$ cat config.mk
export PLATFORM = asap7
export DESIGN_NAME = ycbcr422_to_rgb_flat
export DESIGN_NICKNAME = d
export VERILOG_FILES = /design/src/rtl/csc_pkg.sv /design/src/rtl/ycbcr422_to_rgb_if.sv /design/src/rtl/ycbcr_rgb_matrix.sv /design/src/rtl/ycbcr422_to_rgb.sv /design/src/flat_wrapper.sv
export SDC_FILE = /design/constraint.sdc
export NUM_CORES = 1
export LEC_CHECK = 0
export BUFFER_PORTS_ARGS = -buffer_cell BUFx3_ASAP7_75t_R
export CAP_MARGIN = 20
export CELL_PAD_IN_SITES_DETAIL_PLACEMENT = 0
export CELL_PAD_IN_SITES_GLOBAL_PLACEMENT = 1
export CORE_AREA = 2 2 26.6 26.8
export CORNER = TC
export DETAILED_ROUTE_END_ITERATION = 16
export DIE_AREA = 0 0 28.6 28.8
export GPL_TIMING_DRIVEN = 0
export PLACE_DENSITY = 0.83
export SETUP_SLACK_MARGIN = 40.0
export SYNTH_ARGS = -nofsm -noshare
export SYNTH_HDL_FRONTEND = slang
export SYNTH_SLANG_ARGS = --single-unit
$ cat constraint.sdc
# times in ps, capacitances in fF
create_clock -name clk -period 1009 [get_ports clk]
set_clock_uncertainty 15 [all_clocks]
set_input_delay 201.8 -clock clk [delete_from_list [all_inputs] [get_ports clk]]
set_output_delay 201.8 -clock clk [all_outputs]
set_load 2 [all_outputs]
$ cat src/rtl/csc_pkg.sv
// Colour-space conversion constants shared by the RGB<->YCbCr converters.
// Coefficients are signed Q2.13, BT.709 limited range.
package csc_pkg;

  localparam int CSC_FRAC = 13;

  localparam int Y_OFF8 = 16;
  localparam int C_OFF8 = 128;

  localparam int KY  = 9539;
  localparam int KRV = 14686;
  localparam int KGU = 1747;
  localparam int KGV = 4366;
  localparam int KBU = 17305;

  // Forward direction, RGB -> YCbCr
  localparam int FYR = 1496;
  localparam int FYG = 5032;
  localparam int FYB = 508;
  localparam int FUR = -824;
  localparam int FUG = -2774;
  localparam int FUB = 3598;
  localparam int FVR = 3598;
  localparam int FVG = -3268;
  localparam int FVB = -330;

  typedef enum logic {
    PH_EVEN = 1'b0,
    PH_ODD  = 1'b1
  } phase_e;

  function automatic int scale_off(input int off8, input int w);
    return off8 << (w - 8);
  endfunction

endpackage

$ cat src/rtl/ycbcr422_to_rgb_if.sv
// Stream bundle of the 4:2:2 -> RGB converter.
// Input beats and output pixels, both ready/valid.
interface ycbcr422_to_rgb_if #(
  parameter int W = 8
) ();

  logic         in_valid;
  logic         in_ready;
  logic [W-1:0] in_y;
  logic [W-1:0] in_c;
  logic         in_sol;

  logic         out_valid;
  logic         out_ready;
  logic [W-1:0] out_r;
  logic [W-1:0] out_g;
  logic [W-1:0] out_b;
  logic         out_sol;

  modport master (
    output in_valid, in_y, in_c, in_sol, out_ready,
    input  in_ready, out_valid, out_r, out_g, out_b, out_sol
  );

  modport slave (
    input  in_valid, in_y, in_c, in_sol, out_ready,
    output in_ready, out_valid, out_r, out_g, out_b, out_sol
  );

endinterface

$ cat src/rtl/ycbcr_rgb_matrix.sv
// Per-pixel YCbCr -> RGB matrix: registered products,
// then sum, round, clamp into the output register.
module ycbcr_rgb_matrix
  import csc_pkg::*;
#(
  parameter int W    = 8,
  parameter int FRAC = CSC_FRAC
) (
  input  logic         clk,
  input  logic         rstn,
  input  logic         en,
  input  logic         v_i,
  input  logic [W-1:0] y_i,
  input  logic [W-1:0] cb_i,
  input  logic [W-1:0] cr_i,
  input  logic         sol_i,
  output logic         v_o,
  output logic [W-1:0] r_o,
  output logic [W-1:0] g_o,
  output logic [W-1:0] b_o,
  output logic         sol_o
);

  localparam int AW = W + FRAC + 5;
  localparam int YO = scale_off(Y_OFF8, W);
  localparam int CO = scale_off(C_OFF8, W);

  typedef logic signed [AW-1:0] acc_t;
  typedef logic signed [W+1:0]  smp_t;

  localparam acc_t CY   = acc_t'(KY);
  localparam acc_t CRV  = acc_t'(KRV);
  localparam acc_t CGU  = acc_t'(KGU);
  localparam acc_t CGV  = acc_t'(KGV);
  localparam acc_t CBU  = acc_t'(KBU);
  localparam acc_t RND  = acc_t'(1 << (FRAC - 1));
  localparam acc_t MAXV = acc_t'((1 << W) - 1);
  localparam smp_t YOS  = smp_t'(YO);
  localparam smp_t COS  = smp_t'(CO);

  smp_t ys, cbs, crs;
  acc_t ysx, cbx, crx;

  assign ys  = $signed({2'b00, y_i})  - YOS;
  assign cbs = $signed({2'b00, cb_i}) - COS;
  assign crs = $signed({2'b00, cr_i}) - COS;
  assign ysx = acc_t'(ys);
  assign cbx = acc_t'(cbs);
  assign crx = acc_t'(crs);

  logic v2_q, sol2_q;
  acc_t py_q, prv_q, pgu_q, pgv_q, pbu_q;

  always_ff @(posedge clk) begin
    if (!rstn) begin
      v2_q   <= 1'b0;
      sol2_q <= 1'b0;
      py_q   <= '0;
      prv_q  <= '0;
      pgu_q  <= '0;
      pgv_q  <= '0;
      pbu_q  <= '0;
    end else if (en) begin
      v2_q   <= v_i;
      sol2_q <= sol_i;
      py_q   <= ysx * CY;
      prv_q  <= crx * CRV;
      pgu_q  <= cbx * CGU;
      pgv_q  <= crx * CGV;
      pbu_q  <= cbx * CBU;
    end
  end

  acc_t r_s, g_s, b_s;

  assign r_s = (py_q + prv_q + RND) >>> FRAC;
  assign g_s = (py_q - pgu_q - pgv_q + RND) >>> FRAC;
  assign b_s = (py_q + pbu_q + RND) >>> FRAC;

  function automatic logic [W-1:0] clamp(input acc_t a);
    if (a < 0)
      return '0;
    if (a > MAXV)
      return '1;
    return a[W-1:0];
  endfunction

  always_ff @(posedge clk) begin
    if (!rstn) begin
      v_o   <= 1'b0;
      sol_o <= 1'b0;
      r_o   <= '0;
      g_o   <= '0;
      b_o   <= '0;
    end else if (en) begin
      v_o   <= v2_q;
      sol_o <= sol2_q;
      r_o   <= clamp(r_s);
      g_o   <= clamp(g_s);
      b_o   <= clamp(b_s);
    end
  end

endmodule

$ cat src/rtl/ycbcr422_to_rgb.sv
// BT.709 YCbCr 4:2:2 -> RGB 4:4:4 converter.
// Pairs beats, serializes two pixels per pair into the matrix.
module ycbcr422_to_rgb
  import csc_pkg::*;
#(
  parameter int W          = 8,
  parameter int COEFF_FRAC = CSC_FRAC
) (
  input  logic clk,
  input  logic rstn,
  ycbcr422_to_rgb_if.slave bus,
  output logic err_orphan
);

  phase_e phase_q, phase_d;
  logic   pv_q, pv_d;
  logic   sel_q, sel_d;
  logic   err_q, err_d;

  logic [W-1:0] hy_q, hcb_q;
  logic         hsol_q;
  logic [W-1:0] y0_q, y1_q, cb_q, cr_q;
  logic         psol_q;

  logic en, acc, load, issue, orphan;
  logic out_v;

  assign en     = !out_v || bus.out_ready;
  assign issue  = en && pv_q;
  assign acc    = bus.in_valid && bus.in_ready;
  assign load   = acc && (phase_q == PH_ODD) && !bus.in_sol;
  assign orphan = acc && (phase_q == PH_ODD) && bus.in_sol;

  // Odd beat needs S1 free, or S1 emitting its last pixel now
  assign bus.in_ready = (phase_q == PH_EVEN) || !pv_q || (sel_q && en);

  always_comb begin
    phase_d = phase_q;
    pv_d    = pv_q;
    sel_d   = sel_q;
    err_d   = err_q || orphan;
    if (acc)
      phase_d = load ? PH_EVEN : PH_ODD;
    if (issue) begin
      sel_d = !sel_q;
      if (sel_q)
        pv_d = 1'b0;
    end
    if (load) begin
      pv_d  = 1'b1;
      sel_d = 1'b0;
    end
  end

  always_ff @(posedge clk) begin
    if (!rstn) begin
      phase_q <= PH_EVEN;
      pv_q    <= 1'b0;
      sel_q   <= 1'b0;
      err_q   <= 1'b0;
      hy_q    <= '0;
      hcb_q   <= '0;
      hsol_q  <= 1'b0;
      y0_q    <= '0;
      y1_q    <= '0;
      cb_q    <= '0;
      cr_q    <= '0;
      psol_q  <= 1'b0;
    end else begin
      phase_q <= phase_d;
      pv_q    <= pv_d;
      sel_q   <= sel_d;
      err_q   <= err_d;
      if (acc && !load) begin
        hy_q   <= bus.in_y;
        hcb_q  <= bus.in_c;
        hsol_q <= bus.in_sol;
      end
      if (load) begin
        y0_q   <= hy_q;
        y1_q   <= bus.in_y;
        cb_q   <= hcb_q;
        cr_q   <= bus.in_c;
        psol_q <= hsol_q;
      end
    end
  end

  assign err_orphan = err_q;

  logic [W-1:0] m_r, m_g, m_b;
  logic         m_sol;

  ycbcr_rgb_matrix #(
    .W    (W),
    .FRAC (COEFF_FRAC)
  ) u_matrix (
    .clk   (clk),
    .rstn  (rstn),
    .en    (en),
    .v_i   (pv_q),
    .y_i   (sel_q ? y1_q : y0_q),
    .cb_i  (cb_q),
    .cr_i  (cr_q),
    .sol_i (psol_q && !sel_q),
    .v_o   (out_v),
    .r_o   (m_r),
    .g_o   (m_g),
    .b_o   (m_b),
    .sol_o (m_sol)
  );

  assign bus.out_valid = out_v;
  assign bus.out_r     = m_r;
  assign bus.out_g     = m_g;
  assign bus.out_b     = m_b;
  assign bus.out_sol   = m_sol;

endmodule
$ cat src/flat_wrapper.sv
// flat-port wrapper written by rule: the top's interface ports become plain ports
module ycbcr422_to_rgb_flat import csc_pkg::*;
#(
  parameter int W          = 8,
  parameter int COEFF_FRAC = CSC_FRAC
)
  (clk, rstn, err_orphan, bus_in_valid, bus_in_y, bus_in_c, bus_in_sol, bus_out_ready, bus_in_ready, bus_out_valid, bus_out_r, bus_out_g, bus_out_b, bus_out_sol);
  ycbcr422_to_rgb_if #(.W(W)) bus_i ();
  input  logic clk;
  input  logic rstn;
  output logic err_orphan;
  input wire logic [$bits(bus_i.in_valid)-1:0] bus_in_valid;
  input wire logic [$bits(bus_i.in_y)-1:0] bus_in_y;
  input wire logic [$bits(bus_i.in_c)-1:0] bus_in_c;
  input wire logic [$bits(bus_i.in_sol)-1:0] bus_in_sol;
  input wire logic [$bits(bus_i.out_ready)-1:0] bus_out_ready;
  output wire logic [$bits(bus_i.in_ready)-1:0] bus_in_ready;
  output wire logic [$bits(bus_i.out_valid)-1:0] bus_out_valid;
  output wire logic [$bits(bus_i.out_r)-1:0] bus_out_r;
  output wire logic [$bits(bus_i.out_g)-1:0] bus_out_g;
  output wire logic [$bits(bus_i.out_b)-1:0] bus_out_b;
  output wire logic [$bits(bus_i.out_sol)-1:0] bus_out_sol;
  assign bus_i.in_valid = bus_in_valid;
  assign bus_i.in_y = bus_in_y;
  assign bus_i.in_c = bus_in_c;
  assign bus_i.in_sol = bus_in_sol;
  assign bus_i.out_ready = bus_out_ready;
  assign bus_in_ready = bus_i.in_ready;
  assign bus_out_valid = bus_i.out_valid;
  assign bus_out_r = bus_i.out_r;
  assign bus_out_g = bus_i.out_g;
  assign bus_out_b = bus_i.out_b;
  assign bus_out_sol = bus_i.out_sol;
  ycbcr422_to_rgb #(.W(W), .COEFF_FRAC(COEFF_FRAC)) u_core (.clk(clk), .rstn(rstn), .bus(bus_i), .err_orphan(err_orphan));
endmodule
==> results of run 1 <==
[placed cells by master, fill, tap and decap left out, types with 6 or more instances in the layout]
master and n:
BUFx3 54, AND4x1 15, AO21x1 199, MAJx2 65, OR4x1 8, INVx1 257, OA211x2 143, AO22x1 19
OR2x2 71, BUFx16f 16, NAND2x1 165, FAx1 108, OA22x2 10, AND3x1 61, NOR3x1 8, AO21x2 9
AOI21x1 56, OAI22x1 7, OAI21x1 22, BUFx2 134, AO32x1 23, AO31x2 11, BUFx6f 8, XOR2x2 135
AOI22x1 6, XNOR2x2 249, AO221x1 22, AOI211x1 9, OA21x2 91, AND2x2 167, NOR2x1 119, DFFHQNx1 182
OR3x1 83
[Yosys cell counts (9+ instances only)]
cell type / number
INVx1: 257
XNOR2x2: 249
AO21x1: 199
DFFHQNx1: 182
AND2x2: 167
NAND2x1: 165
OA211x2: 143
XOR2x2: 135
BUFx2: 133
NOR2x1: 119
FAx1: 108
OA21x2: 91
OR3x1: 83
OR2x2: 71
MAJx2: 65
AND3x1: 61
AOI21x1: 56
AO32x1: 23
AO221x1: 22
OAI21x1: 22
AO22x1: 19
AND4x1: 15
AO31x2: 11
OA22x2: 10
AO21x2: 9
AOI211x1: 9
[routing by layer]
layer  up-vias  GRT usage (%)  share of wire (%)
M1        8292              -                  -
M2       12499           24.1                 39
M3        1215           21.5                 50
M4          96           2.25                9.0
M5           0           1.87                2.0
M6           0              0                  0
M7           -              0                  0
[registers in the layout (all words and copies together) (netlist names), 8 cells and up]
register	count
u_core.u_matrix.py_q	23
u_core.u_matrix.pbu_q	21
u_core.u_matrix.prv_q	21
u_core.u_matrix.pgu_q	19
u_core.u_matrix.pgv_q	16
u_core.cb_q	8
u_core.cr_q	8
u_core.hcb_q	8
u_core.hy_q	8
u_core.u_matrix.b_o	8
u_core.u_matrix.g_o	8
u_core.u_matrix.r_o	8
u_core.y0_q	8
u_core.y1_q	8
[cell type report]
type / instances / area, um^2
fill: 3152 / 278
inverter: 261 / 11.5
clock buffer: 21 / 6.69
multi-input combinational: 1918 / 230
timing repair buffer: 47 / 4.11
tap: 182 / 5.31
clock inverter: 11 / 1.81
sequential: 182 / 53.1
buffer: 150 / 11.7
[cells by family after synthesis]
logic type | synth area share, %
AOI/OAI and AO/OA | 23.7
xor gates and xnor gates | 20.5
adders and majority gates | 9.99
buffers and inverters | 7.60
DFF | 17.3
and+or+nand+nor | 20.9
[stage by stage]
stage	power [mW]	worst slack, ps	std cells	area [um^2]	hold WS [ps]
finish	1.78	81.2	2772	324	50.3
CTS	1.78	84.4	2772	324	50.9
detailed placement	1.53	92.0	2740	315	50.8
global route	1.84	47.8	2772	324	52.2
floorplan	1.40	163	2511	306	41.4
global placement	1.52	101	2740	315	49.8
[power by group]
part	internal [mW]	leakage [nW]	switching, mW
logic	0.643	247	0.565
clock network	0.150	12.1	0.102
registers	0.278	40.9	0.0393
[path summary, 6_finish.rpt]
check        cells after the start  slack [ps]                                      to
max                             26          81  u_core.u_matrix.pgu_q[17]$_SDFFE_PN0P_
min                              2          50     u_core.u_matrix.r_o[7]$_SDFFE_PN0P_
max reg2reg                     26          81  u_core.u_matrix.pgu_q[17]$_SDFFE_PN0P_
min reg2reg                      2          50     u_core.u_matrix.r_o[7]$_SDFFE_PN0P_
[worst max-delay path: stages, from the launching register on]
cell      delay, ps
DFFHQNx1         64
BUFx2            44
BUFx2            43
BUFx2            45
OA21x2           31
OR2x2            25
FAx1             63
FAx1             70
INVx1            22
AND3x1           27
BUFx2            24
NOR2x1           17
FAx1             22
INVx1            17
FAx1             23
INVx1            20
FAx1             47
OA21x2           36
OA21x2           21
OA22x2           30
OA21x2           25
OA21x2           22
OAI22x1          15
MAJx2            32
AO32x1           38
AO221x1          37
OA211x2          38
==> flow_metrics.tcl, run 1 <==
set metrics [dict create \
    grt_pass1_wl_um 10800 \
    cellPowerDensity_nw_per_um2 5490 \
    synth_area_um2 306 \
    hp-class "register to register" \
    die_h_um 28.8 \
    synth.top_cell.area_share_pct 17.3 \
    ctsHoldBuffers 0 \
    place_hpwl_um 5930 \
    maxSlewViolCount 0 \
    die_w_um 28.6 \
    crit_path_start_kind "register" \
    start_util_pct 50.8 \
    synth_area_leaders "DFFHQNx1, XNOR2x2, FAx1" \
    worstSetupEndpointType "register" \
    fin_setup_tns_ps 0 \
    cts-root-buf "BUFx8" \
    peakVddDrop_mv 3.07 \
    clk_path_buf_depth 2 \
    synthCells 2511 \
    num_vias 22102 \
    hold_viol_final 0 \
    fin_crit_ps 928 \
    ys_ff_latch 182 \
    critPathArrivalTime_ps 986 \
    synth_cell_types 50 \
    clkLatencyLatePin_ps 85 \
    diodes 0 \
    die_area_um2 824 \
    r2r-start "u_core.cb_q[0]$_SDFFE_PN0P_" \
    drc 0 \
    route.m4.wl_um 640 \
    drt_pass1_iterations 6 \
    gp_congestion 0.620 \
    routed_wl_um 7150 \
    rsz0062_at_grt "no" \
    core-area_um2 602 \
    async_flop_share_pct 0 \
    area_growth_pct 5.86 \
    dr.first_iter.drc_count 393 \
    setup_viol 0 \
    synth_area_per_cell_um2 0.122 \
    p_leak_nw 300 \
    layout-drive-gt1-share_pct 46.4 \
    ios 49 \
    htree_num_levels 4 \
    cts_tree "built" \
    syn_nets 2640 \
    clk_pin_slew_ps 15 \
    status "complete, no violations" \
    yosysSeqAreaShare_pct 17.3 \
    required_ps 1067 \
    drtAntennaViolNets 0 \
    synth.largest_area_cell "DFFHQNx1" \
    cts_setup_buffers 0 \
    worst_slew_pin_slew_ps 166 \
    ys.warnings.count 1 \
    max_freq_mhz 1080 \
    cts_sinks 182 \
    finalNetCount 2706 \
    critPathLaunch "u_core.cb_q[0]$_SDFFE_PN0P_" \
    numCtsBuffers 17 \
    port_buffers 47 \
    min_period_over_period_pct 92.0 \
    grtUsageTotal_pct 10.3 \
    grt_overflow 0 \
    ctsResizeCount 0 \
    ys.flop_type "DFFHQNx1" \
    routed_via_density 7.97 \
    grt_start_max_net_pins 18 \
    slew_headroom_pct 48.0 \
    hold_start "u_core.u_matrix.r_o[7]$_SDFFE_PN0P_" \
    placementRows 91 \
    grt_pass1_vias 19793 \
    wl_m2_um 2800 \
    final_core_util_pct 53.8 \
    path_class "register to register" \
    crit_fanout 10 \
    routedWlPerCell_um 2.58 \
    drv_cap 0 \
    route.m3.wl_um 3570 \
]
(Power assumes the default switching activity.)
==> run 2, diff against run 1 <==
- clock period: 1009 -> 935 ps (I/O delays scaled with it)
==> flow_metrics.tcl, run 2 (synthesis results as in run 1) <==
set metrics [dict create \
    power_frac_comb_pct 68.1 \
    layout_setup_ws_ps 72.6 \
    pre_cts_ws_ps 18.0 \
    port_buffers 47 \
    cellPowerDensity_nw_per_um2 5900 \
    grt_start_max_net_pins 18 \
    maxSlewViolCount 0 \
    cellInternalPower_mw 1.16 \
    final_cells 2784 \
    peakVddDrop_mv 3.32 \
    numCtsBuffers 17 \
    drtAntennaViolNets 0 \
    dr.first_iter.drc_count 432 \
    ctsHoldBuffers 0 \
    cts_tree "built" \
    start_util_pct 50.8 \
    area_growth_pct 6.41 \
    reg_top3 "u_core.u_matrix.py_q (23), u_core.u_matrix.pbu_q (21), u_core.u_matrix.prv_q (21)" \
    final_cell_mix "INVx1, XNOR2x2, AO21x1, DFFHQNx1, AND2x2" \
    fin_crit_ps 862 \
    ios 49 \
    grtUsageTotal_pct 10.3 \
    cts_sinks 182 \
    path_class "register to register" \
    critPathArrivalTime_ps 921 \
    crit_fanout 10 \
    hp-class "register to register" \
    layout-drive-gt1-share_pct 46.7 \
    max_freq_mhz 1160 \
    clockPowerShare_pct 14.1 \
    clk_pin_slew_ps 15 \
    clkLatencyLatePin_ps 85 \
    p_leak_nw 304 \
    diodes 0 \
    clk_path_buf_depth 2 \
    rsz0062_at_grt "no" \
    required_ps 993 \
    die_h_um 28.8 \
    gp_congestion 0.620 \
    status "complete, no violations" \
    grt_pass1_vias 19838 \
    place_hpwl_um 5930 \
    core-area_um2 602 \
    grt_overflow 0 \
    swShare_pct 39.7 \
    routed_wl_um 7170 \
    routed_via_density 7.96 \
    cts-root-buf "BUFx8" \
    fin_setup_tns_ps 0 \
    largest_reg_flops 23 \
    min_period_over_period_pct 92.2 \
    drt_pass1_iterations 4 \
    die_area_um2 824 \
    grt_pass1_wl_um 10900 \
    power_mw 1.92 \
    finalNetCount 2718 \
    worstSetupEndpointType "register" \
    place_inst 2740 \
    placementRows 91 \
    pwr-share-seq_pct 17.8 \
    drc 0 \
    slew_headroom_pct 48.5 \
    crit_path_start_kind "register" \
    hold_viol_final 0 \
    largest_register "u_core.u_matrix.py_q" \
    layout_commonest_cell "INVx1" \
    drv_cap 0 \
    htree_num_levels 4 \
    p_sw_uw 763 \
    worst_slew_pin_slew_ps 165 \
    routedWlPerCell_um 2.58 \
    die_w_um 28.6 \
    num_vias 22173 \
    setup_viol 0 \
]
## run 2: cell types whose count changed in the layout (fill, tap and decap cells not counted), sizes merged
cell | before | now
BUF | 218 | 230
## run 2: worst paths after layout
check / start / slack [ps] / end / cells after the start
max: u_core.cb_q[7]$_SDFFE_PN0P_ / 73 / u_core.u_matrix.pgu_q[17]$_SDFFE_PN0P_ / 25
min: u_core.u_matrix.r_o[7]$_SDFFE_PN0P_ / 50 / u_core.u_matrix.r_o[7]$_SDFFE_PN0P_ / 2
max reg2reg: u_core.cb_q[7]$_SDFFE_PN0P_ / 73 / u_core.u_matrix.pgu_q[17]$_SDFFE_PN0P_ / 25
min reg2reg: u_core.u_matrix.r_o[7]$_SDFFE_PN0P_ / 50 / u_core.u_matrix.r_o[7]$_SDFFE_PN0P_ / 2
## run 2: worst max-delay path, cell delays in order, from the launching register on
cell	delay [ps]
DFFHQNx1	58
BUFx3	26
BUFx3	27
XNOR2x2	39
XNOR2x2	41
FAx1	65
FAx1	70
INVx1	19
AND3x1	26
BUFx2	24
NOR2x1	17
FAx1	22
INVx1	17
FAx1	23
INVx1	19
FAx1	44
OA21x2	36
OA21x2	21
OA22x2	29
OA21x2	25
OA21x2	22
OAI22x1	15
MAJx2	32
AO32x1	38
AO221x1	38
OA211x2	38
## run 2: metal layers
layer	routed length, um	GRT usage, %	up-vias
M1	-	-	8316
M7	0	0	-
M4	669	2.27	103
M3	3580	21.5	1229
M5	141	1.87	2
M2	2780	24.1	12523
M6	3	0	0
## run 2: through the flow
stage          hold slack (ps)  utilization [%]  instance area, um^2
3_5_place_dp              50.8             52.4                  315
3_3_place_gp              49.8             52.4                  315
5_1_grt                   52.2             54.1                  326
4_1_cts                   50.9             53.9                  325
6_report                  50.3             54.1                  326
2_1_floorplan             41.4                -                  306
## run 2: power by group through the flow
stage | Clock [mW] | Combinational, mW | Sequential (mW)
2_1_floorplan | 0 | 1.17 | 0.342
3_3_place_gp | 0 | 1.29 | 0.349
3_5_place_dp | 0 | 1.30 | 0.350
4_1_cts | 0.273 | 1.31 | 0.343
5_1_grt | 0.279 | 1.37 | 0.345
6_report | 0.272 | 1.31 | 0.342
## run 2: cell type report
class / count / area (um^2)
well taps: 182 / 5.31
repair buffers: 59 / 5.22
multi-input cells: 1918 / 230
clock inverters: 11 / 1.81
clock buffers: 21 / 6.69
plain buffers: 150 / 12.2
flip-flops and latches: 182 / 53.1
inverters: 261 / 11.6
fillers: 3144 / 277
## run 2: repair_timing
item,in CTS,in global routing
pin swaps,9,5
setup buffers,6,6
gates cloned,0,0
gates resized for setup,6,21
setup endpoints to repair,4,2
==> run 3, diff against run 2 <==
- ABC_AREA: not set -> 1
- CORE_AREA: 2 2 26.6 26.8 -> 2 2 26.8 27
- DIE_AREA: 0 0 28.6 28.8 -> 0 0 28.8 29
==> flow_metrics.tcl, run 3 <==
set metrics [dict create \
    clkLatencyLatePin_ps 85 \
    synth-xor-area-share_pct 17.0 \
    cellPowerDensity_nw_per_um2 5850 \
    reg_top3 "u_core.u_matrix.py_q (23), u_core.u_matrix.pbu_q (21), u_core.u_matrix.prv_q (21)" \
    path_class "register to register" \
    layout_commonest_cell "INVx1" \
    m3_usage_pct 20.8 \
    synth_compound_area_share_pct 27.8 \
    synth.most_common_cell "INVx1" \
    ys.flop_type "DFFHQNx1" \
    synth_cell_types 40 \
    pwr-share-seq_pct 17.9 \
    r2r-start "u_core.cr_q[6]$_SDFFE_PN0P_" \
    routedWlPerCell_um 2.31 \
    die_h_um 29 \
    clk_path_buf_depth 2 \
    rsz0062_at_grt "no" \
    synth.largest_area_cell "DFFHQNx1" \
    drt_pass1_iterations 4 \
    max_freq_mhz 1230 \
    largest_register "u_core.u_matrix.py_q" \
    crit_path_start_kind "register" \
    gp_congestion 0.619 \
    async_flop_share_pct 0 \
    synth_area_um2 310 \
    die_area_um2 835 \
    reg2reg_depth 17 \
    num_vias 21621 \
    hp-class "register to register" \
    clockPowerShare_pct 14.0 \
    synth_area_per_cell_um2 0.115 \
    min_period_over_period_pct 87.0 \
    synth.top_cell.area_share_pct 17.1 \
    yosysSeqAreaShare_pct 17.1 \
    fin_crit_ps 814 \
    die_w_um 28.8 \
    routed_wl_um 6850 \
    gr-usage-m4_pct 2.11 \
    final_cell_mix "INVx1, XOR2x2, NAND2x1, AOI21x1, AO21x1" \
    ys_top_cells_by_count "INVx1, XOR2x2, NAND2x1" \
    p_leak_nw 288 \
    place_hpwl_um 5950 \
    ctsHoldBuffers 0 \
    crit_fanout 10 \
    grt_start_max_net_pins 20 \
    status "complete, no violations" \
    syn_nets 2826 \
    fin_setup_tns_ps 0 \
    dr.first_iter.drc_count 395 \
    hold_viol_final 0 \
    htree_num_levels 4 \
    num-fill-cells 3305 \
    drtAntennaViolNets 0 \
    routed_via_density 7.30 \
    ys.warnings.count 1 \
    hold_ws_ps 38.5 \
    layout-drive-gt1-share_pct 30.5 \
    cts_setup_buffers 0 \
    p_sw_uw 868 \
    drv_cap 0 \
    drc 0 \
    power_frac_comb_pct 68.1 \
    grt_pass1_vias 20049 \
    cts_sinks 182 \
    numCtsBuffers 17 \
    slew_headroom_pct 49.5 \
    ctsResizeCount 0 \
    diodes 0 \
    start_util_pct 50.4 \
    cts_tree "built" \
    grt_overflow 0 \
    crit_chain "BUFx2 > INVx1 > FAx1 > NOR2x1 > OAI21x1 > OAI21x1 > FAx1 > INVx1 > FAx1 > AOI21x1 > OAI21x1 > NAND2x1 > FAx1 > OAI21x1 > AO21x1 > XNOR2x2 > OA21x2" \
    required_ps 994 \
    synthCells 2697 \
    regToRegEndpoint "u_core.u_matrix.pgv_q[14]$_SDFFE_PN0P_" \
    use_m2_pct 24.0 \
    maxSlewViolCount 0 \
    port_buffers 48 \
    ys_ff_latch 182 \
    synth_area_leaders "DFFHQNx1, XOR2x2, AOI21x1" \
    synth_comb_area_leader "compound AO/OA/AOI/OAI gates" \
    core-area_um2 614 \
    layout_setup_ws_ps 121 \
    critPathMaxStageDelay_ps 114 \
    peakVddDrop_mv 3.59 \
    cellInternalPower_mw 1.05 \
    grt_pass1_wl_um 10700 \
    setup_viol 0 \
    placementRows 92 \
    place_area_um2 319 \
    cts-root-buf "BUFx8" \
    busiest_layer "M2" \
    power_mw 1.92 \
    final_area_um2 329 \
    r2r_slack_ps 121 \
    finalNetCount 2893 \
    area_growth_pct 6.06 \
    swShare_pct 45.2 \
    worst_slew_pin_slew_ps 162 \
    ios 49 \
    synth-simple-area-share_pct 22.4 \
    critPathLaunch "u_core.cr_q[6]$_SDFFE_PN0P_" \
    slowest_stage "FAx1" \
    synthAdderAreaFrac_pct 7.24 \
    clk_pin_slew_ps 15 \
    critPathArrivalTime_ps 873 \
    pre_cts_ws_ps 131 \
    grtUsageTotal_pct 10.0 \
    largest_reg_flops 23 \
    worstSetupEndpointType "register" \
    crit_end "u_core.u_matrix.pgv_q[14]$_SDFFE_PN0P_" \
]
## run 3: cell types whose count changed in the layout (fill, tap and decap cells not counted), moves of 74 or more
| cell | change |
|---|---|
| AOI21x1 | +172 |
| NOR2x1 | +90 |
| XOR2x2 | +124 |
| INVx1 | +184 |
| OA21x2 | +74 |
| OA211x2 | -116 |
| OAI21x1 | +114 |
| XNOR2x2 | -181 |
## run 3: layout make-up
class	instances	area, um^2	share of cell area [%]
Clock inverter	13	3.03	0.923
Tap cell	184	5.37	1.63
Buffer	85	6.46	1.97
Multi-Input combinational cell	1983	231	70.2
Clock buffer	19	6.18	1.88
Inverter	447	19.7	6.00
Timing Repair Buffer	48	4.20	1.28
Sequential cell	182	53.1	16.2
## run 3: logic make-up (layout without fill, tap and decap cells)
family	Yosys count	count (layout)
flip-flops	182	182
XOR/XNOR	328	328
adder cells (fa/ha/maj)	111	111
AND/OR/NAND/NOR	736	736
AO/OA/AOI/OAI	808	808
buffers and inverters	532	612
## run 3: metal layers
layer | share of wire [%] | wire length (um)
M6 | 0 | 0
M2 | 40 | 2720
M7 | 0 | 0
M3 | 50 | 3430
M5 | 1.1 | 78
M4 | 9.2 | 627
## run 3: per-stage QoR
| step | utilization [%] | instances |
|---|---|---|
| finish | 53.5 | 2961 |
| global placement | 52.0 | 2929 |
| global route | 53.5 | 2961 |
| detailed placement | 52.0 | 2929 |
| floorplan | - | 2697 |
| CTS | 53.5 | 2961 |
## run 3: power groups by stage
stage	combinational (mW)	clock [mW]	sequential, mW
2_1_floorplan	1.18	0	0.341
3_3_place_gp	1.30	0	0.351
3_5_place_dp	1.31	0	0.352
4_1_cts	1.31	0.272	0.345
5_1_grt	1.37	0.279	0.347
6_report	1.31	0.270	0.344
## run 3: worst min-delay path by stage
stage,start,slack [ps],cells after the start,endpoint
floorplan,u_core.y0_q[0]$_SDFFE_PN0P_,37,1,u_core.y0_q[0]$_SDFFE_PN0P_
global placement,u_core.y0_q[0]$_SDFFE_PN0P_,38,1,u_core.y0_q[0]$_SDFFE_PN0P_
detailed placement,u_core.y0_q[7]$_SDFFE_PN0P_,39,1,u_core.y0_q[7]$_SDFFE_PN0P_
CTS,u_core.y0_q[7]$_SDFFE_PN0P_,39,1,u_core.y0_q[7]$_SDFFE_PN0P_
global route,u_core.y0_q[7]$_SDFFE_PN0P_,40,1,u_core.y0_q[7]$_SDFFE_PN0P_
finish,u_core.y0_q[7]$_SDFFE_PN0P_,38,1,u_core.y0_q[7]$_SDFFE_PN0P_
## run 3: worst max-delay path: cells and delay by family (launching register included)
kind / cells / cell delay [ps]
xor+xnor: 1 / 36
buf+inv: 3 / 117
flops: 1 / 60
compound gates: 7 / 180
simple gates: 2 / 71
fa+ha+maj: 4 / 320
